## config.mk

```make
export PLATFORM = ihp-sg13g2
export DESIGN_NAME = game_tick_scheduler
export DESIGN_NICKNAME = d
export VERILOG_FILES = /design/src/rtl/game_tick_scheduler.sv
export SDC_FILE = /design/constraint.sdc
export NUM_CORES = 1
export LEC_CHECK = 0
export ABC_AREA = 1
export ABC_CLOCK_PERIOD_IN_PS = 1000
export BUFFER_PORTS_ARGS = -buffer_cell sg13g2_buf_1
export CAP_MARGIN = 20
export CELL_PAD_IN_SITES_DETAIL_PLACEMENT = 0
export CELL_PAD_IN_SITES_GLOBAL_PLACEMENT = 1
export CORE_MARGIN = 20
export CORE_UTILIZATION = 30
export CTS_CLUSTER_DIAMETER = 40
export CTS_CLUSTER_SIZE = 7
export DETAILED_ROUTE_END_ITERATION = 16
export HOLD_SLACK_MARGIN = 0.15
export PLACE_DENSITY = 0.7
export SLEW_MARGIN = 25
export SYNTH_ARGS = -nofsm -noshare
export SYNTH_HDL_FRONTEND = slang
export SYNTH_SLANG_ARGS = --single-unit
```

## constraint.sdc

```tcl
create_clock -name iClk -period 1 [get_ports iClk]
set_input_delay 0.05 -clock iClk [delete_from_list [all_inputs] [get_ports iClk]]
set_output_delay 0.05 -clock iClk [all_outputs]
set_load 0.005 [all_outputs]
```

## src/rtl/game_tick_scheduler.sv

```systemverilog
// SpacyBird game-loop sequencer: phase FSM, tick prescaler and difficulty ramp.
// Each level-up shortens the tick interval until it reaches a floor.
module game_tick_scheduler #(
  parameter int START_PERIOD    = 7,
  parameter int MIN_PERIOD      = 3,
  parameter int STEP            = 2,
  parameter int TICKS_PER_LEVEL = 4,
  parameter int MAX_LEVEL       = 3,
  parameter int N               = $clog2(START_PERIOD + 1),
  parameter int L               = $clog2(MAX_LEVEL + 1)
) (
  input  logic         iClk,
  input  logic         iRstN,
  input  logic         iStart,
  input  logic         iPause,
  input  logic         iCollision,
  output logic         oTick,
  output logic [L-1:0] oLevel,
  output logic [N-1:0] oPeriod,
  output logic [1:0]   oState,
  output logic         oGameOver
);

  localparam int TW = (TICKS_PER_LEVEL > 1) ? $clog2(TICKS_PER_LEVEL) : 1;
  localparam logic [N-1:0]  START_P   = N'(START_PERIOD);
  localparam logic [N-1:0]  MIN_P     = N'(MIN_PERIOD);
  localparam logic [N-1:0]  STEP_P    = N'(STEP);
  localparam logic [N:0]    DEC_FLOOR = (N + 1)'(MIN_PERIOD + STEP);
  localparam logic [L-1:0]  MAX_L     = L'(MAX_LEVEL);
  localparam logic [TW-1:0] TPL_LAST  = TW'(TICKS_PER_LEVEL - 1);

  typedef enum logic [1:0] {
    ST_IDLE  = 2'b00,
    ST_RUN   = 2'b01,
    ST_PAUSE = 2'b10,
    ST_OVER  = 2'b11
  } state_e;

  state_e        state_q, state_d;
  logic [N-1:0]  presc_q, presc_d;
  logic [N-1:0]  period_q, period_d;
  logic [L-1:0]  level_q, level_d;
  logic [TW-1:0] tick_cnt_q, tick_cnt_d;
  logic          tick_q, tick_d;
  logic          over_q, over_d;

  // Next-state, counter and difficulty logic.
  always_comb begin
    state_d    = state_q;
    presc_d    = presc_q;
    period_d   = period_q;
    level_d    = level_q;
    tick_cnt_d = tick_cnt_q;
    tick_d     = 1'b0;
    case (state_q)
      ST_IDLE, ST_OVER: begin
        if (iStart) begin
          state_d    = ST_RUN;
          presc_d    = '0;
          tick_cnt_d = '0;
          level_d    = '0;
          period_d   = START_P;
        end else begin
          state_d = state_q;
        end
      end
      ST_RUN: begin
        // Collision and pause both swallow a coinciding terminal compare.
        if (iCollision) begin
          state_d = ST_OVER;
        end else if (iPause) begin
          state_d = ST_PAUSE;
        end else if (presc_q >= period_q) begin
          presc_d = '0;
          tick_d  = 1'b1;
          if (tick_cnt_q == TPL_LAST) begin
            tick_cnt_d = '0;
            if (level_q != MAX_L) begin
              level_d = level_q + L'(1);
              if ({1'b0, period_q} >= DEC_FLOOR) begin
                period_d = period_q - STEP_P;
              end else begin
                period_d = MIN_P;
              end
            end else begin
              level_d = level_q;
            end
          end else begin
            tick_cnt_d = tick_cnt_q + TW'(1);
          end
        end else begin
          presc_d = presc_q + N'(1);
        end
      end
      ST_PAUSE: begin
        if (iCollision) begin
          state_d = ST_OVER;
        end else if (iPause) begin
          state_d = ST_RUN;
        end else begin
          state_d = ST_PAUSE;
        end
      end
      default: begin
        state_d = ST_IDLE;
      end
    endcase
    over_d = (state_d == ST_OVER);
  end

  // State and datapath registers.
  always_ff @(posedge iClk or negedge iRstN) begin
    if (!iRstN) begin
      state_q    <= ST_IDLE;
      presc_q    <= '0;
      period_q   <= START_P;
      level_q    <= '0;
      tick_cnt_q <= '0;
      tick_q     <= 1'b0;
      over_q     <= 1'b0;
    end else begin
      state_q    <= state_d;
      presc_q    <= presc_d;
      period_q   <= period_d;
      level_q    <= level_d;
      tick_cnt_q <= tick_cnt_d;
      tick_q     <= tick_d;
      over_q     <= over_d;
    end
  end

  assign oTick     = tick_q;
  assign oLevel    = level_q;
  assign oPeriod   = period_q;
  assign oState    = state_q;
  assign oGameOver = over_q;

endmodule

```

; ---- After elaboration in Yosys (flattened, before gate mapping)
; Index checks and enable logic that the tools add are counted.
[op_classes]
eq_ne = 12
n_lt_le_gt_ge = 2
mux = 35
reduce_logical = 6
addsub = 4
[ops]
columns = cell, count
row1 = 3-bit 2-to-1 mux, 11
row2 = 2-bit 2-to-1 mux, 15
row3 = "2-bit inequality test, second input constant", 7
row4 = 3-bit one-hot mux with 2 select lines, 2
row5 = "2-bit equality test, second input constant", 4
row6 = 2-bit one-hot mux with 2 select lines, 2
row7 = 7-bit AND reduction, 1
row8 = 2-bit one-hot mux with 3 select lines, 1
row9 = 5-bit AND reduction, 1
row10 = "2-bit by 1-bit adder with 2-bit output, second input constant", 2
row11 = 1-bit 2-to-1 mux, 4
row12 = 4-bit AND reduction, 1
row13 = "3-bit by 1-bit adder with 3-bit output, second input constant", 1
row14 = 3-bit >= comparator, 1
row15 = "3-bit >= comparator, second input constant", 1
row16 = "3-bit by 2-bit subtractor with 3-bit output, second input constant", 1
row17 = "2-bit by 1-bit equality test with 1-bit output, second input constant", 1
row18 = 2-bit logical NOT, 1
row19 = 2-bit nonzero test, 1
row20 = 2-bit OR reduction, 1
[word_totals]
out_inout_bits = 9
elab_cells = 66
register_bits = 14
inputBits = 5

; ---- Longest topological paths before layout
; Gate-level depths: netlist of run 1.
[logic_depth]
depth_word = 8
ltp_mapped = 8
ltp_nobuf = 8

; ---- Least setup slack after synthesis of run 1
; OpenSTA, ideal clock, no wires.
[synth_path]
kind = reg-to-reg
start = register state_q[1] (netlist: oState[1])
end = register level_q[1] (netlist: oLevel[1])
path_buffers = 0
required_time_ns = 0.881
path_slack_ns = 0.119
synth_period_minus_slack_ns = 0.881
arrival_ns = 0.762
path_stages_with_launch = 8
path_cell_list = dfrbpq_1 > inv_8 > nand2_2 > nor2_2 > a21oi_2 > nor2_2 > nand3_1 > nand2_1
[synth_via]
elab_chain_len = 4
[synth_lines]
columns = item, line_no
row1 = from (decl), 39  ; state_e state_q, state_d;
row2 = from (signal assigned), 122  ; state_q <= state_d;
row3 = 2-bit equality test / 2-bit logical NOT (equally long branches), 55  ; case (state_q)
row4 = 2-bit OR reduction, 55
row5 = 2-bit inequality test (no source line) / 2-bit nonzero test (equally long branches), -
row6 = 7-bit AND reduction (no source line), -
row7 = to (signal assigned), 125  ; level_q <= level_d;
row8 = to (decl), 42  ; logic [L-1:0] level_q, level_d;
; Parallel ways exist; a longest one is shown, timed or not.
; A chain may end at the register's enable or synchronous reset.

; ---- Worst setup path after layout of run 1
[layout_path]
start = register state_q[1] (netlist: oState[1])
end = register level_q[0] (netlist: oLevel[0])
; The elaborated chain is that of the path after synthesis.

==> flow_summary_export.csv, run 1 <==
group,metric,value,unit
run_status,status,"completed",
sta,min_period,923,ps
clock_network,clk_latency,180,ps
routing,post_drt_wl_per_cell,18.0,microns
grt,grt_use_total,0.0318,
floorplan,die_w,107,microns
job,max-cap-violations,0,
synth,syn-cell-area,0.00135,sq mm
synth,yosys.area.top_type_share,0.507,
synth,ys_seq_area_frac,0.507,
sta,relSlewSlack,0.930,
synth,synth_cells,95,
min_path,hold_class,"in2reg",
cells_and_area,fin_nets,137,
routing,wl_metal4,19,microns
cells_and_area,nFillCells,304,
sta,final.period_utilization,0.923,
synth,synth_area_leaders,"dfrbpq_1 (51%), nand2_1 (10%), inv_1 (5.6%)",
synth,netlist.top_cell.by_area,"dfrbpq_1",
sta,tightest_slew,176,ps
cells_and_area,drive_gt1_frac,0.200,
floorplan,io_pins,14,
clock_network,clk_pin_slew,80,ps
sta,fin_skew,4.34,ps
synth,avgSynthCellArea,14.2,sq um
floorplan,core_area,0.00429,sq mm
sta,fin_hold_ws,169,ps
grt,antenna_found_initial,0,
grt,grt_pass1_vias,692,
synth,synth_cell_types,19,
routing,top_layer,"Metal4",
cells_and_area,mostFrequentLayoutCells,"buf_1 (28), nand2_1 (17), inv_1 (14)",
sta,setup_violations,0,
routing,drc_errors,0,
routing,vias,651,
clock_network,cts_buffer_depth,2,
floorplan,fp.dieArea,0.0115,sq mm
clock_network,ctsHoldBuffers,0,
routing,metal2_length,1190,microns
floorplan,num_tap_cells,0,
routing,drt-initial-drc-count,35,
routing,wl_metal3,1130,microns
sta,slew_violations,0,
pwr,ir_worst_vdd,7090,uV
pwr,pwr_density_cell,1260,mW/mm^2
setup_path,worstSetupPathType,"reg2reg",
grt,grt_max_degree,9,
placement,place_hpwl,1980,microns
setup_path,cp_data_arrival_time,990,ps
clock_network,clock_sinks,14,
cells_and_area,multi_input_area,573,sq um
clock_network,cts_tree,"done",
synth,yosysWarnings,1,
placement,portBuffers,13,
pwr,p_leak,166,nW
clock_network,cts_made_buffers,3,
grt,grt_pass1_wl,3880,microns
placement,pre_cts_ws,14.5,ps
floorplan,die_y,107,microns
setup_path,cp-end-kind,"flop",
sta,hold_viol_final,0,
cells_and_area,final_area,0.00166,sq mm
sta,clock.fmax,1080,MHz
routing,drtPass1Iterations,4,
clock_network,ctsHtreeMaxLevel,1,
cells_and_area,final_common_cell,"buf_1",
cells_and_area,num_antenna_cells,0,
setup_path,start_kind,"flop",
setup_path,worst-path-max-fanout,4,
routing,wl,2340,microns
placement,globalplace.congestion,0.503,
floorplan,row_count,17,
grt,grt_overflow,0,
routing,vias_per_cell,5.01,
floorplan,start_util,0.316,
routing,antenna_left,0,
placement,placed_area,0.00155,sq mm
cells_and_area,register_area,693,sq um
cells_and_area,syn_to_final_growth,22.4,%
clock_network,cts_root_buffer,"buf_2",
sta,drv_fanout,0,
synth,ys_seq_elements,14,
setup_path,crit_required,1070,ps
pwr,total_power,2.09,mW
synth,synth_nets,100,
sta,worst_slack,76.6,ps
[critical path, cell delays in order, from the launching register on]
cell and delay [ps]:
dfrbpq_2 230, inv_8 30, nand2_2 80, nor2_2 80, a21oi_2 70, inv_2 50, nand3_1 90, buf_2 110
nand2_1 30, nand2b_1 50
[final timing paths]
check	from	to	slack, ps	cells after the start
worst max-delay path	oState[1]	oLevel[0]	80	9
min in group asynchronous	iRstN	oState[1]	180	1
worst max register to register	oState[1]	oLevel[0]	80	9
worst min-delay path	iCollision	oState[1]	170	5
worst min register to register	oPeriod[0]	oPeriod[0]	300	2
max in group asynchronous	iRstN	tick_cnt_q[1]	610	2
[power breakdown]
group	switching, mW	internal [mW]
combinational	0.439	0.381
sequential	0.0785	1.02
clock	0.113	0.0607
total	0.631	1.46
[cells by family after synthesis]
group | share of synthesized area
simple gates | 0.310
buf+inv | 0.0804
flops | 0.507
compound gates | 0.0925
xor+xnor | 0.0107
[layer usage]
layer | vias up | GRT usage
Metal2 | 272 | 0.0692
Metal5 | - | 0
Metal3 | 2 | 0.0588
Metal4 | 0 | 0
Metal1 | 377 | -
[Yosys cell counts (all sizes together)]
library cell and n:
o21ai 6, nor2 14, nor2b 4, a21oi 6
inv 17, nand3 4, a22oi 1, xnor2 1
nor3 5, nand2 20, dfrbpq 14, nand2b 3
[repair_timing]
action,in CTS,in global routing
setup endpoints to repair,4,8
setup buffers,1,4
resized for setup,1,9
pin swaps,1,4
[cell type report]
class | instances | area share
Clock buffer | 3 | 0.0164
Inverter | 17 | 0.0657
Multi-Input combinational cell | 64 | 0.346
Sequential cell | 14 | 0.418
Timing Repair Buffer | 32 | 0.153
[sequential cells by signal, summed over array words and instances, names as in the netlist]
| name | count |
|---|---|
| oPeriod | 3 |
| oTick | 1 |
| presc_q | 3 |
| oGameOver | 1 |
| tick_cnt_q | 2 |
| oLevel | 2 |
| oState | 2 |
[per-stage QoR]
stage	setup TNS, ps	util	std cells
2_1_floorplan	0	-	95
3_3_place_gp	0	0.362	122
3_5_place_dp	0	0.362	122
4_1_cts	0	0.370	126
5_1_grt	-4.95	0.386	130
6_report	0	0.386	130
Power figures use the tool's default switching activity.
==> run 2: changes to the inputs <==
==> config.mk (replaced) <==
export PLATFORM = ihp-sg13g2
export DESIGN_NAME = game_tick_scheduler
export DESIGN_NICKNAME = d
export VERILOG_FILES = /design/src/rtl/game_tick_scheduler.sv
export SDC_FILE = /design/constraint.sdc
export NUM_CORES = 1
export LEC_CHECK = 0
export ABC_AREA = 1
export ABC_CLOCK_PERIOD_IN_PS = 1000
export BUFFER_PORTS_ARGS = -buffer_cell sg13g2_buf_2
export CAP_MARGIN = 20
export CELL_PAD_IN_SITES_DETAIL_PLACEMENT = 0
export CELL_PAD_IN_SITES_GLOBAL_PLACEMENT = 1
export CORE_AREA = 20 20 83 86
export CTS_CLUSTER_DIAMETER = 40
export CTS_CLUSTER_SIZE = 7
export DETAILED_ROUTE_END_ITERATION = 16
export DIE_AREA = 0 0 103 106
export HOLD_SLACK_MARGIN = 0.15
export PLACE_DENSITY = 0.78
export SLEW_MARGIN = 15
export SYNTH_ARGS = -nofsm -noshare
export SYNTH_HDL_FRONTEND = slang
export SYNTH_SLANG_ARGS = --single-unit
==> run 2 against run 1 <==
Compared with the run above:
- hold slack lost 6.3 ps
- clock power is 5% lower
- non-clock buffer count shrank 1
- sequential share of layout area fell by 0.33 points
- via count increased by 2.8%
- critical path type unchanged
==> flow_summary_export.csv, run 2 (synthesized netlist as in run 1, its figures left out) <==
group,metric,value,unit
min_path,min_path_cells,5,
setup_path,cp-end-kind,"flop",
placement,place_hpwl,1840,microns
pwr,total_power,2.09,mW
grt,grt_max_degree,9,
pwr,p_sw_frac,0.299,
cells_and_area,final_area,0.00168,sq mm
grt,grt_overflow,0,
pwr,pwr_density_cell,1250,mW/mm^2
floorplan,core_area,0.00377,sq mm
setup_path,start_kind,"flop",
setup_path,worstSetupPathType,"reg2reg",
floorplan,row_count,16,
pwr,switchingPower,0.626,mW
min_path,hold_end,"oState[1]",
cells_and_area,mostFrequentLayoutCells,"nand2_1 (18), buf_2 (18), inv_1 (14), buf_1 (14), nor2_1 (9)",
floorplan,fp.dieArea,0.0109,sq mm
pwr,power.internal,1.47,mW
pwr,p_seq_frac,0.535,
cells_and_area,num_antenna_cells,0,
setup_path,worstRegToRegCells,7,
clock_network,clk_pin_slew,70,ps
min_path,hold_class,"in2reg",
sta,hold_viol_final,0,
floorplan,die_y,106,microns
setup_path,crit_slowest_cell,"dfrbpq_2",
setup_path,timing.critical_path.mode_cell,"nor2_2",
sta,setup_violations,0,
pwr,ir_worst_vdd,6110,uV
setup_path,rrSetupSlack,70,ps
setup_path,worst-path-max-fanout,8,
routing,drc_errors,0,
cells_and_area,syn_to_final_growth,24.0,%
setup_path,r2r-start,"oState[1]",
sta,drv_fanout,0,
grt,grt_pass1_wl,4000,microns
routing,vias_per_cell,5.19,
clock_network,clock_sinks,14,
floorplan,die_w,103,microns
clock_network,clk_latency,170,ps
grt,grt_use_total,0.0331,
setup_path,worstPathCellList,"inv_8 -> nand2_2 -> nor2_2 -> a21oi_2 -> nor2_2 -> buf_2 -> o21ai_1",
clock_network,cts_buffer_depth,2,
setup_path,cp-startpoint,"oState[1]",
sta,worst_slack,65.9,ps
floorplan,start_util,0.359,
sta,slew_violations,0,
clock_network,cts_tree,"done",
setup_path,critical_path.top_delay_family,"simple AND/OR/NAND/NOR gates",
sta,clock.fmax,1070,MHz
routing,vias,669,
sta,rsz0062_at_grt,"true",
grt,grt_pass1_vias,695,
clock_network,cts_made_buffers,3,
setup_path,r2r_end,"tick_cnt_q[1]",
job,max-cap-violations,0,
cells_and_area,fin_nets,136,
setup_path,crit_required,1060,ps
placement,pre_cts_ws,25.0,ps
sta,relSlewSlack,0.927,
routing,post_drt_wl_per_cell,18.1,microns
floorplan,io_pins,14,
setup_path,critPathBufInv,2,
grt,antenna_found_initial,0,
pwr,combPwrFrac,0.386,
run_status,status,"completed",
routing,wl,2340,microns
routing,drtPass1Iterations,4,
sta,min_period,934,ps
routing,drt-initial-drc-count,54,
routing,antenna_left,0,
setup_path,cp_data_arrival_time,1000,ps
placement,placed_area,0.00155,sq mm
pwr,p_clk_frac,0.079,
placement,portBuffers,13,
min_path,min_from,"iCollision",
setup_path,critical_path.max_stage_delay,230,ps
pwr,p_leak,138,nW
placement,globalplace.congestion,0.487,
clock_network,ctsHtreeMaxLevel,1,
floorplan,num_tap_cells,0,
sta,tightest_slew,182,ps
sta,fin_skew,2.54,ps
sta,final.period_utilization,0.934,
cells_and_area,drive_gt1_frac,0.310,
clock_network,cts_root_buffer,"buf_2",
[run 2: changes by cell type in the layout (fill, tap and decap cells not counted), sizes merged]
cell / delta
buf: -2
dlygate4sd3: +1
[run 2: repair_timing]
| item | in CTS | in global routing |
|---|---|---|
| pin swaps | 0 | 7 |
| hold buffers | 1 | 0 |
| resized for setup | 1 | 11 |
| setup endpoints to repair | 1 | 8 |
| setup buffers | 0 | 7 |
| endpoints found under the hold margin | 6 | 0 |
[run 2: area by class of cell]
type                    count  area (sq um)
fillers                   243          2100
flip-flops and latches     14           697
multi-input cells          64           573
clock buffers               3          27.2
repair buffers             31           269
inverters                  17           112
[run 2: metal layers]
layer   GRT usage  wire length, microns
Metal5          0                     0
Metal4          0                    31
Metal3     0.0533                  1050
Metal2     0.0837                  1260
[run 2: metrics by stage]
stage | TNS [ps] | utilization | hold slack (ps) | cells
finish | 0 | 0.445 | 162 | 129
global route | -34.1 | 0.445 | 169 | 129
CTS | 0 | 0.422 | 153 | 122
detailed placement | 0 | 0.410 | 275 | 118
global placement | 0 | 0.410 | 272 | 118
floorplan | 0 | - | 147 | 95
[run 2: worst max path at each step]
stage                     to  slack [ps]  cells past startpoint
3_3_place_gp       oLevel[0]          50                      8
4_1_cts        tick_cnt_q[1]           9                      8
5_1_grt           oPeriod[1]         -20                      7
6_report       tick_cnt_q[1]          70                      7
2_1_floorplan      oLevel[1]         120                      7
3_5_place_dp   tick_cnt_q[1]          20                      7
[run 2: power by group through the flow]
stage	logic, mW	clock network, mW	registers, mW
final	0.808	0.165	1.12
after global routing	0.915	0.196	1.14
after CTS	0.708	0.175	1.11
after detailed placement	0.703	0	1.12
after global placement	0.698	0	1.12
after floorplan	0.449	0	1.12
[run 2: worst reg2reg max path, stage by stage (launching register included)]
cell	delay [ps]
dfrbpq_2	230
inv_8	30
nand2_2	90
nor2_2	80
a21oi_2	60
nor2_2	150
buf_2	120
o21ai_1	60
==> run 3: changes to the inputs <==
--- a/config.mk
+++ b/config.mk
@@ -6,9 +6,7 @@
 export NUM_CORES = 1
 export LEC_CHECK = 0
 export ABC_AREA = 1
-export ABC_CLOCK_PERIOD_IN_PS = 1000
 export BUFFER_PORTS_ARGS = -buffer_cell sg13g2_buf_2
-export CAP_MARGIN = 20
 export CELL_PAD_IN_SITES_DETAIL_PLACEMENT = 0
 export CELL_PAD_IN_SITES_GLOBAL_PLACEMENT = 1
 export CORE_AREA = 20 20 83 86
@@ -18,6 +16,7 @@
 export DIE_AREA = 0 0 103 106
 export HOLD_SLACK_MARGIN = 0.15
 export PLACE_DENSITY = 0.78
+export SETUP_SLACK_MARGIN = 0.5
 export SLEW_MARGIN = 15
 export SYNTH_ARGS = -nofsm -noshare
 export SYNTH_HDL_FRONTEND = slang
==> run 3 against run 2 <==
Compared with the run above:
- cell count is 13% higher
- hold slack got worse by 49 ps
- worst setup slack got worse by 17 ps
- clock-buffer cell count unchanged
- non-clock buffer count grew 17
- die area unchanged
- maximum frequency decreased by 1.8%
- largest power group unchanged
- sequential share of layout area shrank 5.8 points
==> flow_summary_export.csv, run 3 (synthesized netlist as in run 1, its figures left out) <==
group,metric,value,unit
run_status,status,"completed",
routing,post_drt_wl_per_cell,19.5,microns
placement,globalplace.congestion,0.507,
sta,slew_violations,0,
setup_path,cp_data_arrival_time,1010,ps
setup_path,start_kind,"flop",
pwr,pwr_density_cell,1240,mW/mm^2
floorplan,num_tap_cells,0,
cells_and_area,fin_nets,153,
grt,antenna_found_initial,0,
clock_network,clk_pin_slew,80,ps
sta,final.period_utilization,0.951,
cells_and_area,drive_gt1_frac,0.452,
routing,metal2_length,1550,microns
floorplan,start_util,0.359,
clock_network,ctsHtreeMaxLevel,1,
placement,portBuffers,13,
floorplan,io_pins,14,
sta,fin_hold_ws,113,ps
cells_and_area,utilization,0.520,
sta,setup_violations,0,
min_path,hold_class,"in2async",
cells_and_area,final_common_cell,"buf_2",
pwr,p_leak,123,nW
cells_and_area,mostFrequentLayoutCells,"buf_2 (23), buf_1 (22), nand2_1 (13)",
setup_path,worstSetupPathType,"reg2reg",
sta,fin_skew,4.30,ps
floorplan,core_area,0.00377,sq mm
cells_and_area,syn_to_final_growth,45.0,%
setup_path,crit_slowest_cell,"dfrbpq_2",
setup_path,cp-startpoint,"oState[1]",
clock_network,cts_made_buffers,3,
setup_path,critical_path.top_delay_family,"simple AND/OR/NAND/NOR gates",
setup_path,cp-end-kind,"flop",
routing,drt-initial-drc-count,37,
grt,grt_pass1_vias,764,
clock_network,cts_tree,"done",
clock_network,cts_root_buffer,"buf_2",
sta,drv_fanout,0,
setup_path,r2r-start,"oState[1]",
routing,wl,2850,microns
routing,vias,754,
sta,tightest_slew,175,ps
setup_path,crit_required,1060,ps
sta,relSlewSlack,0.930,
routing,wl_metal3,1170,microns
sta,hold_viol_final,0,
routing,drtPass1Iterations,4,
clock_network,clk_latency,170,ps
grt,grt_pass1_wl,4470,microns
floorplan,die_y,106,microns
routing,vias_per_cell,5.16,
sta,clock.fmax,1050,MHz
setup_path,worstPathCellList,"inv_8 -> nand2_2 -> nor2_2 -> a21oi_2 -> buf_1 -> nor2b_2 -> xnor2_1 -> nor2_1",
placement,place_hpwl,1940,microns
routing,wl_metal4,132,microns
floorplan,die_w,103,microns
job,max-cap-violations,0,
grt,grt_max_degree,9,
sta,rsz0062_at_grt,"true",
clock_network,clock_sinks,14,
pwr,ir_worst_vdd,26100,uV
floorplan,row_count,16,
clock_network,cts_buffer_depth,2,
setup_path,critPathBufInv,2,
setup_path,critical_path.max_stage_delay,230,ps
routing,antenna_left,0,
cells_and_area,num_antenna_cells,0,
setup_path,worst-path-max-fanout,4,
routing,drc_errors,0,
grt,grt_overflow,0,
grt,grt_use_total,0.0369,
sta,min_period,951,ps
floorplan,fp.dieArea,0.0109,sq mm
## run 3: path summary, 6_finish.rpt
path,end,slack [ps],cells past startpoint
max,presc_q[1],50,8
min,oState[1],110,1
max reg2reg,presc_q[1],50,8
min reg2reg,tick_cnt_q[1],340,2
max in group asynchronous,tick_cnt_q[0],680,2
min in group iClk,oState[0],180,5
## run 3: area by class of cell
| cell class | count | area [sq um] |
|---|---|---|
| Timing Repair Buffer | 48 | 483 |
| Sequential cell | 14 | 700 |
| Clock buffer | 3 | 27.2 |
| Fill cell | 240 | 1810 |
| Multi-Input combinational cell | 64 | 630 |
| Inverter | 17 | 123 |
## run 3: what timing repair did
item | 4_1_cts | 5_1_grt
setup endpoints to repair | 21 | 23
pin swaps | 12 | 7
cloned | 0 | 0
hold endpoints to repair | 6 | 6
setup buffers | 17 | 6
resized for setup | 25 | 19
## run 3: power by group
group	switching, mW	internal [mW]
clock	0.112	0.0607
sequential	0.0969	1.03
combinational	0.553	0.578
## run 3: layer usage
| metal | global-route usage | share of wire | vias up |
|---|---|---|---|
| Metal5 | 0 | 0 | - |
| Metal4 | 0 | 0.046 | 0 |
| Metal3 | 0.0583 | 0.41 | 31 |
| Metal2 | 0.0947 | 0.54 | 311 |
| Metal1 | - | - | 412 |
## run 3: through the flow
step / std cells / instance area, sq um / total power, mW / setup WS [ps] / setup TNS (ps)
global placement: 120 / 1570 / 1.83 / 4.17 / 0
finish: 146 / 1960 / 2.43 / 48.7 / 0
global route: 146 / 1960 / 2.58 / -33.4 / -165
floorplan: 95 / 1360 / 1.57 / 153 / 0
detailed placement: 120 / 1570 / 1.84 / -15.0 / -15.0
CTS: 140 / 1790 / 2.20 / 88.3 / 0
